File: src/rtl/uart_pkg.sv
// rtl/uart_pkg.sv - shared UART state encodings and bit-period derivation
package uart_pkg;

  typedef enum logic [2:0] {
    IDLE,
    START,
    DATA,
    STOP,
    WAIT_HIGH
  } uart_state_t;

  localparam int CNT_W = 16;

  // Rounded so uart_tx and uart_rx derive the identical bit period.
  function automatic int clks_per_bit(input int clk_hz, input int baud);
    return (clk_hz + baud / 2) / baud;
  endfunction

endpackage

File: src/rtl/uart_rx_if.sv
// rtl/uart_rx_if.sv - received-byte holding register handshake and status pulses
interface uart_rx_if;
  logic [7:0] data_out;
  logic       data_valid;
  logic       data_ready;
  logic       frame_err;
  logic       overrun;

  modport master (output data_out, data_valid, frame_err, overrun, input data_ready);
  modport slave  (input data_out, data_valid, frame_err, overrun, output data_ready);
endinterface

File: src/rtl/uart_rx_sync.sv
// rtl/uart_rx_sync.sv - 2-FF synchronizer with falling-edge detect
module uart_rx_sync (
  input  logic clk,
  input  logic reset,
  input  logic din,
  output logic dout,
  output logic fall
);

  logic       meta;
  logic       sync;
  logic       prev;
  logic [1:0] armed;

  // The edge register is only armed once the synchronizer holds real pin
  // samples, so a line held low through reset never looks like a 1->0 edge.
  always_ff @(posedge clk) begin
    if (!reset) begin
      meta  <= 1'b1;
      sync  <= 1'b1;
      prev  <= 1'b0;
      armed <= 2'b00;
    end else begin
      meta  <= din;
      sync  <= meta;
      armed <= {armed[0], 1'b1};
      prev  <= sync & armed[1];
    end
  end

  assign dout = sync;
  assign fall = prev & ~sync;

endmodule

File: src/rtl/uart_rx.sv
// rtl/uart_rx.sv - 8N1 UART receiver with mid-bit majority vote and holding register
module uart_rx
  import uart_pkg::*;
#(
  parameter int CLK_HZ       = 12000000,
  parameter int BAUD         = 115200,
  parameter int CLKS_PER_BIT = clks_per_bit(CLK_HZ, BAUD)
) (
  input  logic        clk,
  input  logic        reset,
  input  logic        rx_in,
  uart_rx_if.master   bus
);

  localparam int HALF = CLKS_PER_BIT / 2;
  localparam logic [CNT_W-1:0] CNT_LAST = CNT_W'(CLKS_PER_BIT - 1);
  localparam logic [CNT_W-1:0] SAMPLE_A = CNT_W'(HALF - 1);
  localparam logic [CNT_W-1:0] SAMPLE_B = CNT_W'(HALF);
  localparam logic [CNT_W-1:0] VOTE_AT  = CNT_W'(HALF + 1);

  uart_state_t      state_q, state_d;
  logic [CNT_W-1:0] cnt_q, cnt_d;
  logic [2:0]       idx_q, idx_d;
  logic [7:0]       shift_q, shift_d;
  logic             smp_a, smp_b;
  logic             line, fall, vote, at_vote, wrap, good, bad;

  uart_rx_sync u_sync (
    .clk  (clk),
    .reset(reset),
    .din  (rx_in),
    .dout (line),
    .fall (fall)
  );

  assign at_vote = (cnt_q == VOTE_AT);
  assign wrap    = (cnt_q == CNT_LAST);
  // Third sample is the live synchronized line at the vote cycle.
  assign vote    = (smp_a & smp_b) | (smp_a & line) | (smp_b & line);

  always_comb begin
    state_d = state_q;
    cnt_d   = wrap ? '0 : cnt_q + CNT_W'(1);
    idx_d   = idx_q;
    shift_d = shift_q;
    good    = 1'b0;
    bad     = 1'b0;
    case (state_q)
      IDLE: begin
        cnt_d = '0;
        idx_d = '0;
        if (fall) state_d = START;
      end
      START: begin
        if (at_vote && vote) begin
          state_d = IDLE;
        end else if (wrap) begin
          state_d = DATA;
          idx_d   = '0;
        end
      end
      DATA: begin
        if (at_vote) shift_d[idx_q] = vote;
        if (wrap) begin
          idx_d = idx_q + 3'd1;
          if (idx_q == 3'd7) state_d = STOP;
        end
      end
      STOP: begin
        // Leave at mid-stop so a back-to-back start edge is not missed.
        if (at_vote) begin
          if (vote) begin
            good    = 1'b1;
            state_d = IDLE;
          end else begin
            bad     = 1'b1;
            state_d = WAIT_HIGH;
          end
        end
      end
      WAIT_HIGH: begin
        cnt_d = '0;
        if (line) state_d = IDLE;
      end
      default: state_d = IDLE;
    endcase
  end

  always_ff @(posedge clk) begin
    if (!reset) begin
      state_q        <= IDLE;
      cnt_q          <= '0;
      idx_q          <= '0;
      shift_q        <= '0;
      smp_a          <= 1'b0;
      smp_b          <= 1'b0;
      bus.data_out   <= '0;
      bus.data_valid <= 1'b0;
      bus.frame_err  <= 1'b0;
      bus.overrun    <= 1'b0;
    end else begin
      state_q <= state_d;
      cnt_q   <= cnt_d;
      idx_q   <= idx_d;
      shift_q <= shift_d;
      if (cnt_q == SAMPLE_A) smp_a <= line;
      if (cnt_q == SAMPLE_B) smp_b <= line;
      bus.frame_err <= bad;
      bus.overrun   <= good && bus.data_valid && !bus.data_ready;
      if (good && (!bus.data_valid || bus.data_ready)) begin
        bus.data_out   <= shift_q;
        bus.data_valid <= 1'b1;
      end else if (bus.data_valid && bus.data_ready) begin
        bus.data_valid <= 1'b0;
      end
    end
  end

endmodule

File: src/flat_wrapper.sv
// flat-port wrapper written by rule: the top's interface ports become plain ports
module uart_rx_flat import uart_pkg::*;
#(
  parameter int CLK_HZ       = 12000000,
  parameter int BAUD         = 115200,
  parameter int CLKS_PER_BIT = clks_per_bit(CLK_HZ, BAUD)
)
  (clk, reset, rx_in, bus_data_out, bus_data_valid, bus_frame_err, bus_overrun, bus_data_ready);
  uart_rx_if bus_i ();
  input  logic clk;
  input  logic reset;
  input  logic rx_in;
  output wire logic [$bits(bus_i.data_out)-1:0] bus_data_out;
  output wire logic [$bits(bus_i.data_valid)-1:0] bus_data_valid;
  output wire logic [$bits(bus_i.frame_err)-1:0] bus_frame_err;
  output wire logic [$bits(bus_i.overrun)-1:0] bus_overrun;
  input wire logic [$bits(bus_i.data_ready)-1:0] bus_data_ready;
  assign bus_data_out = bus_i.data_out;
  assign bus_data_valid = bus_i.data_valid;
  assign bus_frame_err = bus_i.frame_err;
  assign bus_overrun = bus_i.overrun;
  assign bus_i.data_ready = bus_data_ready;
  uart_rx #(.CLK_HZ(CLK_HZ), .BAUD(BAUD), .CLKS_PER_BIT(CLKS_PER_BIT)) u_core (.clk(clk), .reset(reset), .rx_in(rx_in), .bus(bus_i));
endmodule
File: config.mk
export PLATFORM = asap7
export DESIGN_NAME = uart_rx_flat
export DESIGN_NICKNAME = d
export VERILOG_FILES = /design/src/rtl/uart_pkg.sv /design/src/rtl/uart_rx_if.sv /design/src/rtl/uart_rx_sync.sv /design/src/rtl/uart_rx.sv /design/src/flat_wrapper.sv
export SDC_FILE = /design/constraint.sdc
export NUM_CORES = 1
export LEC_CHECK = 0
export BUFFER_PORTS_ARGS = -buffer_cell BUFx3_ASAP7_75t_R
export CORE_MARGIN = 0.5
export CORE_UTILIZATION = 60
export CORNER = TC
export CTS_CLUSTER_DIAMETER = 50
export DETAILED_ROUTE_END_ITERATION = 6
export PLACE_DENSITY = 0.81
export SLEW_MARGIN = 25
export SYNTH_ARGS = -nofsm -noshare
export SYNTH_HDL_FRONTEND = slang
export SYNTH_SLANG_ARGS = --single-unit
File: constraint.sdc
# times in ps, capacitances in fF
create_clock -name clk -period 433 [get_ports clk]
set_clock_uncertainty 20 [all_clocks]
set_input_delay 43.3 -clock clk [delete_from_list [all_inputs] [get_ports clk]]
set_output_delay 43.3 -clock clk [all_outputs]
set_load 1 [all_outputs]
==> impl_metrics.env, run 1 <==
export IMPL_drive_gt1_frac=0.275
export IMPL_clkTransAtPathRegs_ps=43
export IMPL_critical_path_required_ps=457
export IMPL_clock_latency_ps=56
export IMPL_final_fill_count=297
export IMPL_coreArea_um2=54.7
export IMPL_arrival_ps=390
export IMPL_antenna_left=0
export IMPL_rsz0062_at_grt="false"
export IMPL_nNetsFinal=283
export IMPL_ys_types=33
export IMPL_synth_nets=273
export IMPL_leakage_nw=35.1
export IMPL_tns_ps=0
export IMPL_dp_cells=321
export IMPL_slew_violations=0
export IMPL_wl_m3_um=248
export IMPL_ys_ff_latch=48
export IMPL_status="complete, no violations"
export IMPL_min_path_type="in -> reg"
export IMPL_wl_per_cell_um=1.46
export IMPL_r2r_slack_ps=67
export IMPL_final_common_cell="DFFHQNx1"
export IMPL_setup_viol=0
export IMPL_cts_resized=0
export IMPL_grt_use_total=0.0867
export IMPL_place_ws_ps=74.8
export IMPL_power_density_nw_per_um2=5700
export IMPL_cts_tree="done"
export IMPL_hold_viol=0
export IMPL_grt_pass1_vias=2030
export IMPL_rr_startpoint="u_core.cnt_q[1]"
export IMPL_relSlewSlack=0.392
export IMPL_r2r_end="u_core.cnt_q[15]"
export IMPL_syn_inst=269
export IMPL_placed_cell_area_um2=35.8
export IMPL_endpoint_kind="register"
export IMPL_clock_path_buffers=2
export IMPL_ir_drop_uv=1450
export IMPL_netlist_area_um2=34.3
export IMPL_reg2reg_depth=5
export IMPL_cts_root_buf="BUFx2"
export IMPL_antenna_cells=0
export IMPL_m2Wirelength_um=203
export IMPL_worstMarginPinSlew_ps=194
export IMPL_drv_cap=0
export IMPL_worstSetupPathType="reg -> reg"
export IMPL_wl_m4_um=28
export IMPL_max_freq_mhz=2730
export IMPL_critPathCapture="u_core.cnt_q[15]"
export IMPL_grt_pass1_wl_um=848
export IMPL_fin_crit_sh=0.845
export IMPL_start_util=0.626
export IMPL_io_buffers=14
export IMPL_grt_max_degree=34
export IMPL_first_pass_iters=2
export IMPL_setup_ws_ps=67.1
export IMPL_htree_levels=2
export IMPL_layout_common_cells="DFFHQNx1, INVx1, NAND2x1"
export IMPL_syn_to_final_growth_pct=8.04
export IMPL_drt_iter0_drc=79
export IMPL_drc_errors=0
export IMPL_viasPerCell=6.78
export IMPL_numCtsBuffers=5
export IMPL_postLayoutCellArea_um2=37.0
export IMPL_dieArea_um2=73.2
export IMPL_crit_fanout=8
export IMPL_post_cts_setup_buffers=0
export IMPL_period_minus_slack_ps=366
export IMPL_cts_sinks=48
export IMPL_hpwl_um=357
export IMPL_core_rowCount=27
export IMPL_gp_congestion=0.504
export IMPL_yosysWarnings=1
export IMPL_die_h_um=8.56
export IMPL_die_width_um=8.56
export IMPL_vias=2266
export IMPL_cp_startpoint="u_core.cnt_q[1]"
export IMPL_synth_area_per_cell_um2=0.127
export IMPL_pin_count=15
export IMPL_synth_seq_area_share=0.409
export IMPL_grt_overflow=0
export IMPL_critPathLaunchType="register"
export IMPL_wl_um=489
export IMPL_stdcell_count=334
worst max-delay path, stage by stage, from the launching register on:
cell and delay (ps):
DFFHQNx1 84, OR5x1 75, OR4x1 56, OR5x1 59, XOR2x2 40, AND2x4 18
report_power, final:
group | internal, mW | switching, mW | total (mW)
Combinational | 0.00186 | 0.00259 | 0.00448
Sequential | 0.130 | 0.000447 | 0.131
Clock | 0.0353 | 0.0406 | 0.0759
Total | 0.167 | 0.0437 | 0.211
registers in the layout (all words and copies together), names as in the netlist, 2 cells and up:
signal and cells:
u_core.bus.data_out 8, u_core.cnt_q 16, u_core.idx_q 3, u_core.shift_q 8, u_core.state_q 3, u_core.u_sync.armed 2
Yosys cell counts (all sizes together):
cell type / instances / share of area
OAI21: 5 / 0.017
AND2: 14 / 0.037
AOI21: 5 / 0.017
XNOR2: 1 / 0.0047
DFFHQN: 48 / 0.41
NOR3: 1 / 0.0047
NAND2: 29 / 0.074
AO32: 1 / 0.0034
AOI211: 2 / 0.010
OA211: 18 / 0.061
XOR2: 2 / 0.0094
AO221: 1 / 0.0043
AO31: 1 / 0.0068
AND5: 7 / 0.029
MAJ: 3 / 0.011
AND3: 19 / 0.049
OA31: 1 / 0.0064
OR2: 4 / 0.010
OR5: 4 / 0.014
NOR2: 9 / 0.023
INV: 39 / 0.050
OR3: 9 / 0.023
BUF: 16 / 0.038
AO21: 11 / 0.028
OA221: 1 / 0.0068
OR4: 8 / 0.024
OA21: 4 / 0.012
AND4: 6 / 0.018
per-layer routing:
metal / GRT usage / share of wire / vias up
M3: 0.178 / 0.51 / 80
M5: 0.0207 / 0.018 / 0
M6: 0 / 0 / 0
M4: 0.0258 / 0.057 / 15
M7: 0 / 0 / -
M1: - / - / 942
M2: 0.194 / 0.42 / 1229
final cells by class:
class / instances / area (µm²) / share of cell area
repair buffers: 19 / 1.59 / 0.0429
inverters: 39 / 1.71 / 0.0461
clock buffers: 8 / 0.889 / 0.0240
multi-input cells: 166 / 17.3 / 0.466
flip-flops and latches: 48 / 14.0 / 0.378
well taps: 54 / 1.57 / 0.0425
worst min-delay path by stage:
stage / endpoint / cells past startpoint / startpoint / slack, ps
floorplan: u_core.u_sync.armed[0] / 0 / reset / 13
global placement: u_core.u_sync.dout / 1 / u_core.u_sync.meta / 26
detailed placement: u_core.u_sync.dout / 1 / u_core.u_sync.meta / 27
CTS: u_core.bus.overrun / 4 / bus_data_ready / 2
global route: u_core.bus.overrun / 4 / bus_data_ready / 3
finish: u_core.bus.overrun / 4 / bus_data_ready / 3
metrics by stage:
stage	hold slack [ps]	total power [mW]	util
2_1_floorplan	12.7	0.140	-
3_3_place_gp	26.2	0.141	0.654
3_5_place_dp	26.6	0.141	0.654
4_1_cts	1.98	0.212	0.677
5_1_grt	2.54	0.215	0.677
6_report	3.22	0.211	0.677
cell families (layout without fill, tap and decap cells):
kind of cell / Yosys count / count (layout) / share of synthesized area
adders and majority gates: 3 / 3 / 0.0115
DFF: 48 / 48 / 0.409
AOI/OAI and AO/OA: 50 / 50 / 0.173
and+or+nand+nor: 110 / 110 / 0.305
xor gates and xnor gates: 3 / 3 / 0.0140
buffers and inverters: 55 / 66 / 0.0877
timing repair:
action	CTS	global route
hold endpoints to repair	5	0
endpoints found under the setup margin	0	0
hold buffers	5	0
Power figures use the tool's default switching activity.
==> run 2: changes to the inputs <==
--- a/config.mk
+++ b/config.mk
@@ -7,11 +7,11 @@
 export LEC_CHECK = 0
 export BUFFER_PORTS_ARGS = -buffer_cell BUFx3_ASAP7_75t_R
 export CORE_MARGIN = 0.5
-export CORE_UTILIZATION = 60
+export CORE_UTILIZATION = 54
 export CORNER = TC
 export CTS_CLUSTER_DIAMETER = 50
 export DETAILED_ROUTE_END_ITERATION = 6
-export PLACE_DENSITY = 0.81
+export PLACE_DENSITY = 0.77
 export SLEW_MARGIN = 25
 export SYNTH_ARGS = -nofsm -noshare
 export SYNTH_HDL_FRONTEND = slang
==> constraint.sdc (replaced) <==
# times in ps, capacitances in fF
create_clock -name clk -period 318 [get_ports clk]
set_clock_uncertainty 20 [all_clocks]
set_input_delay 31.8 -clock clk [delete_from_list [all_inputs] [get_ports clk]]
set_output_delay 31.8 -clock clk [all_outputs]
set_load 1 [all_outputs]
==> impl_metrics.env, run 2 (synthesized netlist as in run 1, its figures left out) <==
export IMPL_io_buffers=14
export IMPL_power_mw=0.275
export IMPL_min_path_type="in -> reg"
export IMPL_holdWs_ps=4.07
export IMPL_ir_drop_uv=2230
export IMPL_crit_fanout=16
export IMPL_hpwl_um=387
export IMPL_min_from="reset"
export IMPL_hold_viol=0
export IMPL_dieArea_um2=80.4
export IMPL_relSlewSlack=0.778
export IMPL_slowest_delay_ps=71
export IMPL_crit_chain="MAJx2 > OR4x1 > OR5x1 > BUFx6f > NAND2x1 > OA211x2"
export IMPL_critPathLaunchType="register"
export IMPL_worstMarginPinSlew_ps=71.1
export IMPL_grt_overflow=0
export IMPL_slew_violations=0
export IMPL_worstSetupPathType="reg -> reg"
export IMPL_period_minus_slack_ps=310
export IMPL_drt_iter0_drc=48
export IMPL_clock_path_buffers=2
export IMPL_drc_errors=0
export IMPL_nNetsFinal=313
export IMPL_coreArea_um2=61.7
export IMPL_drv_cap=0
export IMPL_die_h_um=8.97
export IMPL_critical_path_required_ps=342
export IMPL_arrival_ps=334
export IMPL_leakage_nw=40.9
export IMPL_htree_levels=2
export IMPL_viasPerCell=6.47
export IMPL_syn_to_final_growth_pct=15.6
export IMPL_pin_count=15
export IMPL_holdPathStages=3
export IMPL_tns_ps=0
export IMPL_endpoint_kind="register"
export IMPL_rsz0062_at_grt="false"
export IMPL_antenna_cells=0
export IMPL_reg2reg_depth=6
export IMPL_final_fill_count=335
export IMPL_core_rowCount=29
export IMPL_clock_latency_ps=58
export IMPL_wl_um=529
export IMPL_antenna_left=0
export IMPL_numCtsBuffers=5
export IMPL_reg_largest_list="u_core.cnt_q: 16 flops, u_core.bus.data_out: 8 flops, u_core.shift_q: 8 flops"
export IMPL_grt_pass1_wl_um=894
export IMPL_min_to="u_core.bus.frame_err"
export IMPL_max_freq_mhz=3220
export IMPL_wl_per_cell_um=1.44
export IMPL_status="complete, no violations"
export IMPL_power_density_nw_per_um2=6930
export IMPL_layout_common_cells="DFFHQNx1, BUFx3, INVx1"
export IMPL_cts_tree="done"
export IMPL_die_width_um=8.97
export IMPL_cts_sinks=48
export IMPL_grt_use_total=0.0876
export IMPL_largest_reg_flops=16
export IMPL_final_util=0.642
export IMPL_regMostFlops="u_core.cnt_q"
export IMPL_cts_root_buf="BUFx2"
export IMPL_regArea_um2=14.0
export IMPL_first_pass_iters=4
export IMPL_vias=2381
export IMPL_grt_pass1_vias=2111
export IMPL_setup_viol=0
export IMPL_r2r_end="u_core.bus.data_out[3]"
export IMPL_rr_startpoint="u_core.smp_b"
export IMPL_gp_congestion=0.582
export IMPL_fin_crit_sh=0.975
export IMPL_drive_gt1_frac=0.345
export IMPL_cts_resized=0
export IMPL_r2r_slack_ps=8
export IMPL_clkTransAtPathRegs_ps=45
export IMPL_cp_startpoint="u_core.smp_b"
export IMPL_multi_input_area_um2=17.3
export IMPL_final_common_cell="DFFHQNx1"
export IMPL_grt_max_degree=33
export IMPL_cp_slowest_cell="DFFHQNx1"
export IMPL_start_util=0.555
[run 2: cell types whose count changed in the layout (fill, tap and decap cells not counted), sizes merged]
cell | previous run | this run
BUF | 27 | 56
INV | 39 | 40
[run 2: worst max path at each step]
stage	end	slack, ps	cells after the start
2_1_floorplan	u_core.cnt_q[15]	-13	7
3_3_place_gp	u_core.cnt_q[15]	14	5
3_5_place_dp	u_core.cnt_q[15]	12	5
4_1_cts	u_core.cnt_q[15]	5	5
5_1_grt	u_core.shift_q[2]	3	6
6_report	u_core.bus.data_out[3]	8	6
[run 2: cell type report]
type	count	area share
Clock buffer	7	0.0162
Clock inverter	1	0.00184
Inverter	39	0.0431
Multi-Input combinational cell	166	0.436
Sequential cell	48	0.353
Tap cell	58	0.0427
Timing Repair Buffer	49	0.107
[run 2: through the flow]
stage               area [µm²]  setup WS (ps)  instances
floorplan                 34.3          -12.7        269
CTS                       39.5           4.53        367
finish                    39.6           7.79        368
detailed placement        38.3           11.5        352
global route              39.6           2.78        368
global placement          38.3           14.2        352
[run 2: critical path: cells and delay by family, from the launching register on]
| family | cells | cell delay [ps] |
|---|---|---|
| adder cells (fa/ha/maj) | 1 | 43 |
| AND/OR/NAND/NOR | 3 | 103 |
| AO/OA/AOI/OAI | 1 | 28 |
| buffers and inverters | 1 | 26 |
| flip-flops | 1 | 71 |
[run 2: per-layer routing]
layer  GRT usage  wire length, µm  up-vias
M1             -                -     1002
M2         0.204              218     1272
M3         0.177              265       91
M4        0.0221               35       16
M5        0.0214                9        0
M6             0                0        0
M7             0                0        -
[run 2: what timing repair did]
item / 4_1_cts / 5_1_grt
hold buffers: 7 / 0
setup endpoints to repair: 0 / 1
setup buffers: 0 / 1
hold endpoints to repair: 9 / 0
[run 2: power by group]
part | leakage (nW) | switching, mW | total, mW | internal [mW]
Clock | 0.793 | 0.0561 | 0.0897 | 0.0336
Sequential | 10.5 | 0.000391 | 0.178 | 0.177
Combinational | 29.6 | 0.00398 | 0.00713 | 0.00312
Total | 40.9 | 0.0605 | 0.275 | 0.214
==> run 3: changes to the inputs <==
--- a/config.mk
+++ b/config.mk
@@ -12,7 +12,9 @@
 export CTS_CLUSTER_DIAMETER = 50
 export DETAILED_ROUTE_END_ITERATION = 6
 export PLACE_DENSITY = 0.77
+export SETUP_SLACK_MARGIN = 15.0
 export SLEW_MARGIN = 25
 export SYNTH_ARGS = -nofsm -noshare
 export SYNTH_HDL_FRONTEND = slang
 export SYNTH_SLANG_ARGS = --single-unit
+export TNS_END_PERCENT = 50
==> impl_metrics.env, run 3 (synthesized netlist as in run 1, its figures left out) <==
export IMPL_die_width_um=8.97
export IMPL_slew_violations=0
export IMPL_grt_pass1_wl_um=900
export IMPL_hold_viol=0
export IMPL_worst_path_buf_inv=0
export IMPL_use_m2=0.197
export IMPL_dieArea_um2=80.4
export IMPL_hpwl_um=396
export IMPL_drt_iter0_drc=25
export IMPL_grt_pass1_vias=2164
export IMPL_ir_drop_uv=2570
export IMPL_crit_family="simple AND/OR/NAND/NOR gates"
export IMPL_regArea_um2=14.0
export IMPL_period_minus_slack_ps=302
export IMPL_antenna_left=0
export IMPL_drc_errors=0
export IMPL_final_common_cell="DFFHQNx1"
export IMPL_drive_gt1_frac=0.356
export IMPL_drv_cap=0
export IMPL_leakage_nw=42.2
export IMPL_final_util=0.653
export IMPL_grt_overflow=0
export IMPL_pin_count=15
export IMPL_final_fill_count=304
export IMPL_cp_slowest_cell="DFFHQNx1"
export IMPL_crit_top_cell="OR4x1"
export IMPL_grt_util_m3=0.186
export IMPL_worstMarginPinSlew_ps=62.6
export IMPL_nNetsFinal=315
export IMPL_cts_sinks=48
export IMPL_reg_largest_list="u_core.cnt_q: 16 flops, u_core.bus.data_out: 8 flops, u_core.shift_q: 8 flops"
export IMPL_start_util=0.555
export IMPL_largest_reg_flops=16
export IMPL_relSlewSlack=0.805
export IMPL_worstSetupPathType="reg -> reg"
export IMPL_critPathLaunchType="register"
export IMPL_clock_latency_ps=57
export IMPL_endpoint_kind="register"
export IMPL_fin_crit_sh=0.949
export IMPL_numCtsBuffers=5
export IMPL_grt_max_degree=28
export IMPL_tns_ps=0
export IMPL_holdWs_ps=2.87
export IMPL_gp_congestion=0.567
export IMPL_rsz0062_at_grt="true"
export IMPL_cts_root_buf="BUFx2"
export IMPL_syn_to_final_growth_pct=17.6
export IMPL_layout_common_cells="DFFHQNx1, BUFx3, INVx1"
export IMPL_min_path_type="in -> reg"
export IMPL_multi_input_area_um2=17.5
export IMPL_cts_tree="done"
export IMPL_wl_um=544
export IMPL_slowest_delay_ps=77
export IMPL_clkTransAtPathRegs_ps=43
export IMPL_grtUsagem4=0.0205
export IMPL_io_buffers=14
export IMPL_wl_per_cell_um=1.47
export IMPL_viasPerCell=6.53
export IMPL_regMostFlops="u_core.cnt_q"
export IMPL_die_h_um=8.97
export IMPL_place_ws_ps=14.2
export IMPL_htree_levels=2
export IMPL_critical_path_required_ps=343
export IMPL_max_freq_mhz=3310
export IMPL_setup_viol=0
export IMPL_antenna_cells=0
export IMPL_power_density_nw_per_um2=7370
export IMPL_grt_busiest_layer="M2"
export IMPL_crit_chain="OR4x1 > OR4x1 > OR5x1 > XOR2x2 > AND2x4"
export IMPL_vias=2417
export IMPL_status="complete, no violations"
export IMPL_clock_path_buffers=2
export IMPL_arrival_ps=327
export IMPL_grt_use_total=0.0878
export IMPL_crit_fanout=6
export IMPL_setup_ws_ps=16.2
export IMPL_core_rowCount=29
export IMPL_first_pass_iters=3
export IMPL_coreArea_um2=61.7
export IMPL_r2r_slack_ps=16
-- run 3: layout make-up --
| class | count | share of cell area |
|---|---|---|
| tap | 58 | 0.0420 |
| timing repair buffer | 51 | 0.111 |
| multi-input combinational | 166 | 0.433 |
| sequential | 48 | 0.347 |
| clock buffer | 8 | 0.0246 |
| inverter | 39 | 0.0423 |
-- run 3: metrics by stage --
stage | power, mW | std cells | cell area, µm²
3_3_place_gp | 0.192 | 352 | 38.3
3_5_place_dp | 0.192 | 352 | 38.3
4_1_cts | 0.298 | 367 | 39.8
5_1_grt | 0.303 | 370 | 40.3
6_report | 0.297 | 370 | 40.3
2_1_floorplan | 0.190 | 269 | 34.5
-- run 3: path summary, 6_finish.rpt --
kind         depth (start not counted)              startpoint                      to
min                                  4                   rx_in      u_core.u_sync.meta
min reg2reg                          1  u_core.u_sync.armed[0]  u_core.u_sync.armed[1]
max                                  5         u_core.cnt_q[8]        u_core.cnt_q[15]
max reg2reg                          5         u_core.cnt_q[8]        u_core.cnt_q[15]
-- run 3: where the power goes --
group / internal [mW] / total (mW) / switching [mW]
clock network: 0.0559 / 0.112 / 0.0562
registers: 0.177 / 0.178 / 0.000415
logic: 0.00298 / 0.00701 / 0.00399
-- run 3: timing repair --
action                                  4_1_cts  5_1_grt
setup buffers                                 1        3
hold buffers                                  6        0
endpoints found under the hold margin         8        0
endpoints found under the setup margin        3       23
gates resized for setup                       0        4
-- run 3: layer usage --
layer / vias up / routed length [µm]
M1: 1006 / -
M2: 1289 / 219
M3: 109 / 283
M4: 13 / 34
M5: 0 / 8
M6: 0 / 0
M7: - / 0
-- run 3: worst min-delay path, delay by kind of cell --
kind / cells / cell delay [ps]
buffers and inverters: 3 / 47
and+or+nand+nor: 1 / 21
